## src/rtl/div_arbiter_pkg.sv

```systemverilog
// Shared types and sizing helpers for the round-robin divider arbiter.
// The sizing functions let the top derive widths for any LEN/NREQ.
package div_arbiter_pkg;

    typedef enum logic [1:0] {
        IDLE,
        RUN,
        RESP
    } state_t;

    localparam int LEN_DEF  = 16;
    localparam int NREQ_DEF = 4;

    function automatic int cnt_width(input int len);
        return $clog2(len) + 1;
    endfunction

    function automatic int id_width(input int nreq);
        return (nreq > 1) ? $clog2(nreq) : 1;
    endfunction

    localparam int CNTW = cnt_width(LEN_DEF);
    localparam int IDW  = id_width(NREQ_DEF);

endpackage

```

## src/rtl/div_core.sv

```systemverilog
// Radix-2 restoring divider datapath: one quotient bit per step pulse.
// Sequencing (step count, operand source) is owned by the instantiating block.
module div_core
    import div_arbiter_pkg::*;
#(
    parameter int LEN = LEN_DEF
) (
    input  logic           CLK,
    input  logic           load,
    input  logic           step,
    input  logic [LEN-1:0] a,
    input  logic [LEN-1:0] b,
    output logic [LEN-1:0] nq,
    output logic [LEN-1:0] r,
    output logic           b_zero
);

    logic [LEN-1:0] d_q;
    logic [LEN-1:0] nq_q;
    logic [LEN-1:0] r_q;
    logic [LEN-1:0] nx_r;
    logic           fits;

    always_comb begin
        nx_r = {r_q[LEN-2:0], nq_q[LEN-1]};
        fits = (nx_r >= d_q);
    end

    // NOTE: datapath registers are not reset; a load always precedes any use of them.
    always_ff @(posedge CLK) begin
        if (load) begin
            d_q  <= b;
            nq_q <= a;
            r_q  <= '0;
        end else if (step) begin
            nq_q <= {nq_q[LEN-2:0], fits};
            r_q  <= fits ? (nx_r - d_q) : nx_r;
        end
    end

    assign nq     = nq_q;
    assign r      = r_q;
    assign b_zero = (d_q == '0);

endmodule

```

## src/rtl/div_arbiter.sv

```systemverilog
// Round-robin arbiter sharing one sequential divider among NREQ requesters,
// returning ID-tagged quotient/remainder responses.
module div_arbiter
    import div_arbiter_pkg::*;
#(
    parameter int LEN  = LEN_DEF,
    parameter int NREQ = NREQ_DEF
) (
    input  logic                      CLK,
    input  logic                      RST,
    input  logic [NREQ-1:0]           REQ,
    input  logic [NREQ*LEN-1:0]       REQ_A,
    input  logic [NREQ*LEN-1:0]       REQ_B,
    output logic [NREQ-1:0]           ACK,
    output logic [NREQ-1:0]           RSP_VALID,
    output logic [id_width(NREQ)-1:0] RSP_ID,
    output logic [LEN-1:0]            Q,
    output logic [LEN-1:0]            R,
    output logic                      DIV0,
    output logic                      BUSY
);

    localparam int CW = cnt_width(LEN);
    localparam int IW = id_width(NREQ);

    state_t          state;
    state_t          state_nxt;
    logic [CW-1:0]   cnt;
    logic [IW-1:0]   ptr;
    logic [IW-1:0]   gnt_id;
    logic [IW-1:0]   sel_id;
    logic [IW-1:0]   ptr_nxt;
    logic            found;
    logic            load;
    logic            step;
    logic            fin;
    logic [LEN-1:0]  sel_a;
    logic [LEN-1:0]  sel_b;
    logic [LEN-1:0]  core_nq;
    logic [LEN-1:0]  core_r;
    logic            core_bz;
    logic [LEN-1:0]  q_hold;
    logic [LEN-1:0]  r_hold;
    logic [IW-1:0]   id_hold;
    logic            div0_hold;

    // First pending request at or above ptr, wrapping past NREQ-1.
    always_comb begin
        found  = 1'b0;
        sel_id = '0;
        for (int k = 0; k < NREQ; k++) begin
            if (!found && REQ[(int'(ptr) + k) % NREQ]) begin
                found  = 1'b1;
                sel_id = IW'((int'(ptr) + k) % NREQ);
            end
        end
    end

    assign ptr_nxt = (sel_id == IW'(NREQ - 1)) ? '0 : sel_id + 1'b1;
    assign sel_a   = REQ_A[sel_id*LEN +: LEN];
    assign sel_b   = REQ_B[sel_id*LEN +: LEN];

    // NOTE: every output of this block gets a default first, so no path can infer a latch.
    always_comb begin
        state_nxt = state;
        load      = 1'b0;
        step      = 1'b0;
        fin       = 1'b0;
        case (state)
            IDLE: begin
                if (found) begin
                    load      = 1'b1;
                    state_nxt = RUN;
                end
            end
            RUN: begin
                step = 1'b1;
                if (cnt == CW'(1)) begin
                    fin       = 1'b1;
                    state_nxt = RESP;
                end
            end
            RESP: begin
                if (found) begin
                    load      = 1'b1;
                    state_nxt = RUN;
                end else begin
                    state_nxt = IDLE;
                end
            end
            default: state_nxt = IDLE;
        endcase
    end

    // NOTE: non-blocking assignments so every register here samples pre-edge values.
    always_ff @(posedge CLK) begin
        if (RST) begin
            state     <= IDLE;
            cnt       <= '0;
            ptr       <= '0;
            gnt_id    <= '0;
            ACK       <= '0;
            RSP_VALID <= '0;
            q_hold    <= '0;
            r_hold    <= '0;
            id_hold   <= '0;
            div0_hold <= 1'b0;
        end else begin
            state     <= state_nxt;
            ACK       <= '0;
            RSP_VALID <= '0;
            if (load) begin
                cnt    <= CW'(LEN);
                gnt_id <= sel_id;
                ptr    <= ptr_nxt;
                ACK    <= NREQ'(1) << sel_id;
            end else if (step) begin
                cnt <= cnt - 1'b1;
            end
            if (fin) begin
                RSP_VALID <= NREQ'(1) << gnt_id;
            end
            // The core may be reloaded at this edge, so keep the response for later cycles.
            if (state == RESP) begin
                q_hold    <= core_nq;
                r_hold    <= core_r;
                id_hold   <= gnt_id;
                div0_hold <= core_bz;
            end
        end
    end

    always_comb begin
        if (state == RESP) begin
            Q      = core_nq;
            R      = core_r;
            RSP_ID = gnt_id;
            DIV0   = core_bz;
        end else begin
            Q      = q_hold;
            R      = r_hold;
            RSP_ID = id_hold;
            DIV0   = div0_hold;
        end
    end

    assign BUSY = (state != IDLE);

    div_core #(
        .LEN (LEN)
    ) u_core (
        .CLK    (CLK),
        .load   (load),
        .step   (step),
        .a      (sel_a),
        .b      (sel_b),
        .nq     (core_nq),
        .r      (core_r),
        .b_zero (core_bz)
    );

endmodule

```

## config.mk

```make
export PLATFORM = ihp-sg13g2
export DESIGN_NAME = div_arbiter
export DESIGN_NICKNAME = d
export VERILOG_FILES = /design/src/rtl/div_arbiter_pkg.sv /design/src/rtl/div_core.sv /design/src/rtl/div_arbiter.sv
export SDC_FILE = /design/constraint.sdc
export NUM_CORES = 1
export LEC_CHECK = 0
export ABC_CLOCK_PERIOD_IN_PS = 2350
export BUFFER_PORTS_ARGS = -buffer_cell sg13g2_buf_2
export CORE_MARGIN = 24
export CORE_UTILIZATION = 35
export DETAILED_ROUTE_END_ITERATION = 16
export REMOVE_ABC_BUFFERS = 1
export SKIP_LAST_GASP = 1
export SLEW_MARGIN = 15
export SYNTH_ARGS = -nofsm -noshare
export SYNTH_HDL_FRONTEND = slang
export SYNTH_SLANG_ARGS = --single-unit
```

## constraint.sdc

```tcl
create_clock -name CLK -period 2.35 [get_ports CLK]
set_clock_uncertainty 0.1 [all_clocks]
set_input_delay 0.3525 -clock CLK [delete_from_list [all_inputs] [get_ports CLK]]
set_output_delay 0.3525 -clock CLK [all_outputs]
set_load 0.005 [all_outputs]
```

==> results.md <==
- Worst setup SP type: register
- Largest net degree at the start of global routing: 17
- Max Cap Viol: 0
- Worst slew pin tran: about 340 ps
- RSZ-0062 raised after global routing: false
- GPL Wtd Cong: 0.571
- Outcome: complete, but fails checks
- Final core occ: 0.447
- CTS tree: done
- Ratio of cells with drive above 1 in the final layout: 0.233
- Nets: roughly 1100
- Most frequent cells in the layout: buf_2 (183), dfrbpq_1 (102), tiehi (102), and2_1 (52), buf_1 (51)
- Slew HR: 0.863
- Final Max Tran Viols: 0
- Port bufs: roughly 180
- DR WL/cell: 26.9 um
- Yosys reg bits: 102
- Critical path endpoint category: register
- Post-DP HPWL: about 21000 um
- Global-route wire length before repair: approximately 38000 um
- WP data arrival: 2230 ps
- Mapped Cells: roughly 620
- Floorplan row count: 47
- Grt ovf: 0
- Final period util: 0.913
- Vias per cell: 5.41
- CP Max Fanout: 6
- Die extent in x: around 230 um
- Post-CTS setup buffers: 0
- Setup TNS: 0 ps
- Vias in the first global route: roughly 5400
- Dpl cells: between 900 and 1000
- Initial Utilization: 0.357
- Initial antenna violation count: 0
- DRC errors left: 0
- Fmax: 466 MHz
- Post-synth cell types: 39
- Clk root buf: buf_8
- Worst VDD drop: around 0.0063 V
- DR pass1 iterations: 4
- Worst setup margin: 203 ps
- Mapped cell area: between 0.01 and 0.015 mm^2
- Main synth FF type: dfrbpq_1
- Power per cell area: ~360 mW/mm^2
- Critical path class: reg2reg
- Layout Area Growth over Synthesis: 25.2%
- Final hold violations: 0
- Post-synthesis sequential area ratio: 0.437
- Total GRT Usage: 0.0648
- Yosys warning count: 1
- Tap cells: 0
- Pleak: ~1200 nW
- HP Class: in2reg
- Die area: approximately 0.052 mm^2
- Clock Pin Slew Worst Setup and Hold Paths: around 30 ps
- Clock sinks: a little over 100
- Die Ht: around 230 um
- Syn_area_per_cell: about 18 um^2
- Final ANT Viol Nets: 0
- Pre-CTS setup slack: between 150 and 200 ps
- CTS buffer count: 17
- CP required: between 2000 and 2500 ps
- Clock Path Buffers: 2
- Min Tclk post-route: between 2000 and 2500 ps
- Total detailed-routing wirelength: between 20000 and 30000 um
- Pins over their fanout limit: 1
- Failing checks: fanout limit
- Htree depth: 4
- Core area: roughly 0.032 mm^2
- Cts repair resizes: 0
- DRT iter0 DRCs: roughly 200
- Via count: ~5000
- Clk Latency, worst-skew pair: roughly 300 ps
- Count of non-filler cells in the finished layout: 932
- Tot Pwr: between 5 and 6 mW
- Setup-failing EPs final: 0
- I/O pin count: between 150 and 200
- Most common cell after layout, fill and taps aside: buf_2
- CTS Hold Bufs: 0
- # diodes: 0
==> report_power, final <==
part	switching, mW	internal, mW
Combinational	0.422	0.489
Clock	0.520	1.03
Sequential	0.128	2.58
Total	1.07	4.10
==> synthesized netlist by cell type (3+ instances only) <==
| cell | number | area, um^2 |
|---|---|---|
| nor2b_1 | 25 | 227 |
| nor2_1 | 28 | 203 |
| and2_1 | 52 | 472 |
| nand2b_1 | 14 | 127 |
| buf_8 | 14 | 330 |
| mux2_1 | 39 | 708 |
| inv_1 | 17 | 92.5 |
| dfrbpq_1 | 102 | 5000 |
| nand4_1 | 13 | 142 |
| a221oi_1 | 6 | 87.1 |
| nor4_2 | 4 | 87.1 |
| a21oi_1 | 23 | 209 |
| or3_1 | 3 | 38.1 |
| and3_1 | 4 | 50.8 |
| nor3_1 | 9 | 81.6 |
| xor2_1 | 7 | 102 |
| a22oi_1 | 12 | 130 |
| xnor2_1 | 20 | 290 |
| a21o_1 | 6 | 76.2 |
| mux4_1 | 32 | 1220 |
| buf_4 | 8 | 116 |
| o21ai_1 | 45 | 408 |
| or2_1 | 5 | 45.4 |
| nand2_1 | 48 | 348 |
| nor4_1 | 15 | 163 |
| buf_1 | 30 | 218 |
| buf_2 | 4 | 36.3 |
| nand3_1 | 23 | 209 |
==> metrics by stage <==
| step | hold WS (ps) | area [um^2] |
|---|---|---|
| 3_3_place_gp | 202 | 13500 |
| 3_5_place_dp | 202 | 13500 |
| 4_1_cts | 159 | 14300 |
| 2_1_floorplan | 166 | 11400 |
| 5_1_grt | 157 | 14300 |
| 6_report | 166 | 14300 |
==> sequential cells by signal, summed over array words and instances (netlist names) <==
signal	count
ACK	4
RSP_VALID	4
cnt	5
div0_hold	1
gnt_id	2
id_hold	2
ptr	2
q_hold	16
r_hold	16
state	2
u_core.d_q	16
u_core.nq	16
u_core.r	16
==> area by class of cell <==
class	instances	area, um^2
clock inverter	10	54.4
clock buffer	17	749
timing repair buffer	238	2100
multi-input combinational	444	5590
inverter	19	107
tie	102	740
sequential	102	5000
fill	1917	17700
==> metal layers <==
layer / global-route usage / vias up / routed length, um
Metal2: 0.163 / 2145 / 13800
Metal4: 0.000505 / 2 / 427
Metal1: - / 2823 / -
Metal5: 0 / - / 19
Metal3: 0.102 / 73 / 10800
==> path summary, 6_finish.rpt <==
| path | start | to | slack, ps | cells past startpoint |
|---|---|---|---|---|
| hold / removal | RST | ACK[0] | 170 | 2 |
| hold reg to reg | u_core.r[15] | u_core.r[15] | 200 | 2 |
| setup reg to reg | u_core.d_q[0] | u_core.r[14] | 200 | 12 |
| setup / recovery | u_core.d_q[0] | u_core.r[14] | 200 | 12 |
==> critical path, stage by stage (launching register included) <==
cell      delay, ps
dfrbpq_1        220
nand3b_1        150
and3_1          130
a221oi_1        230
nand4_1         150
buf_2           130
buf_1            90
nand4_1          50
nand4_1         300
nor4_1          190
nor4_1          110
a21o_1          120
nand3_1          40
==> cells by family (layout without fill, tap and decap cells) <==
family | count (synthesis) | count (layout) | share of synthesized area
AND/OR/NAND/NOR | 252 | 252 | 0.203
other | 1 | 102 | 0.000634
buffers and inverters | 76 | 284 | 0.0745
AO/OA/AOI/OAI | 93 | 93 | 0.0808
multiplexers | 72 | 72 | 0.170
XOR/XNOR | 27 | 27 | 0.0342
flip-flops | 102 | 102 | 0.437
No activity file was read; power rests on OpenSTA's default activity.
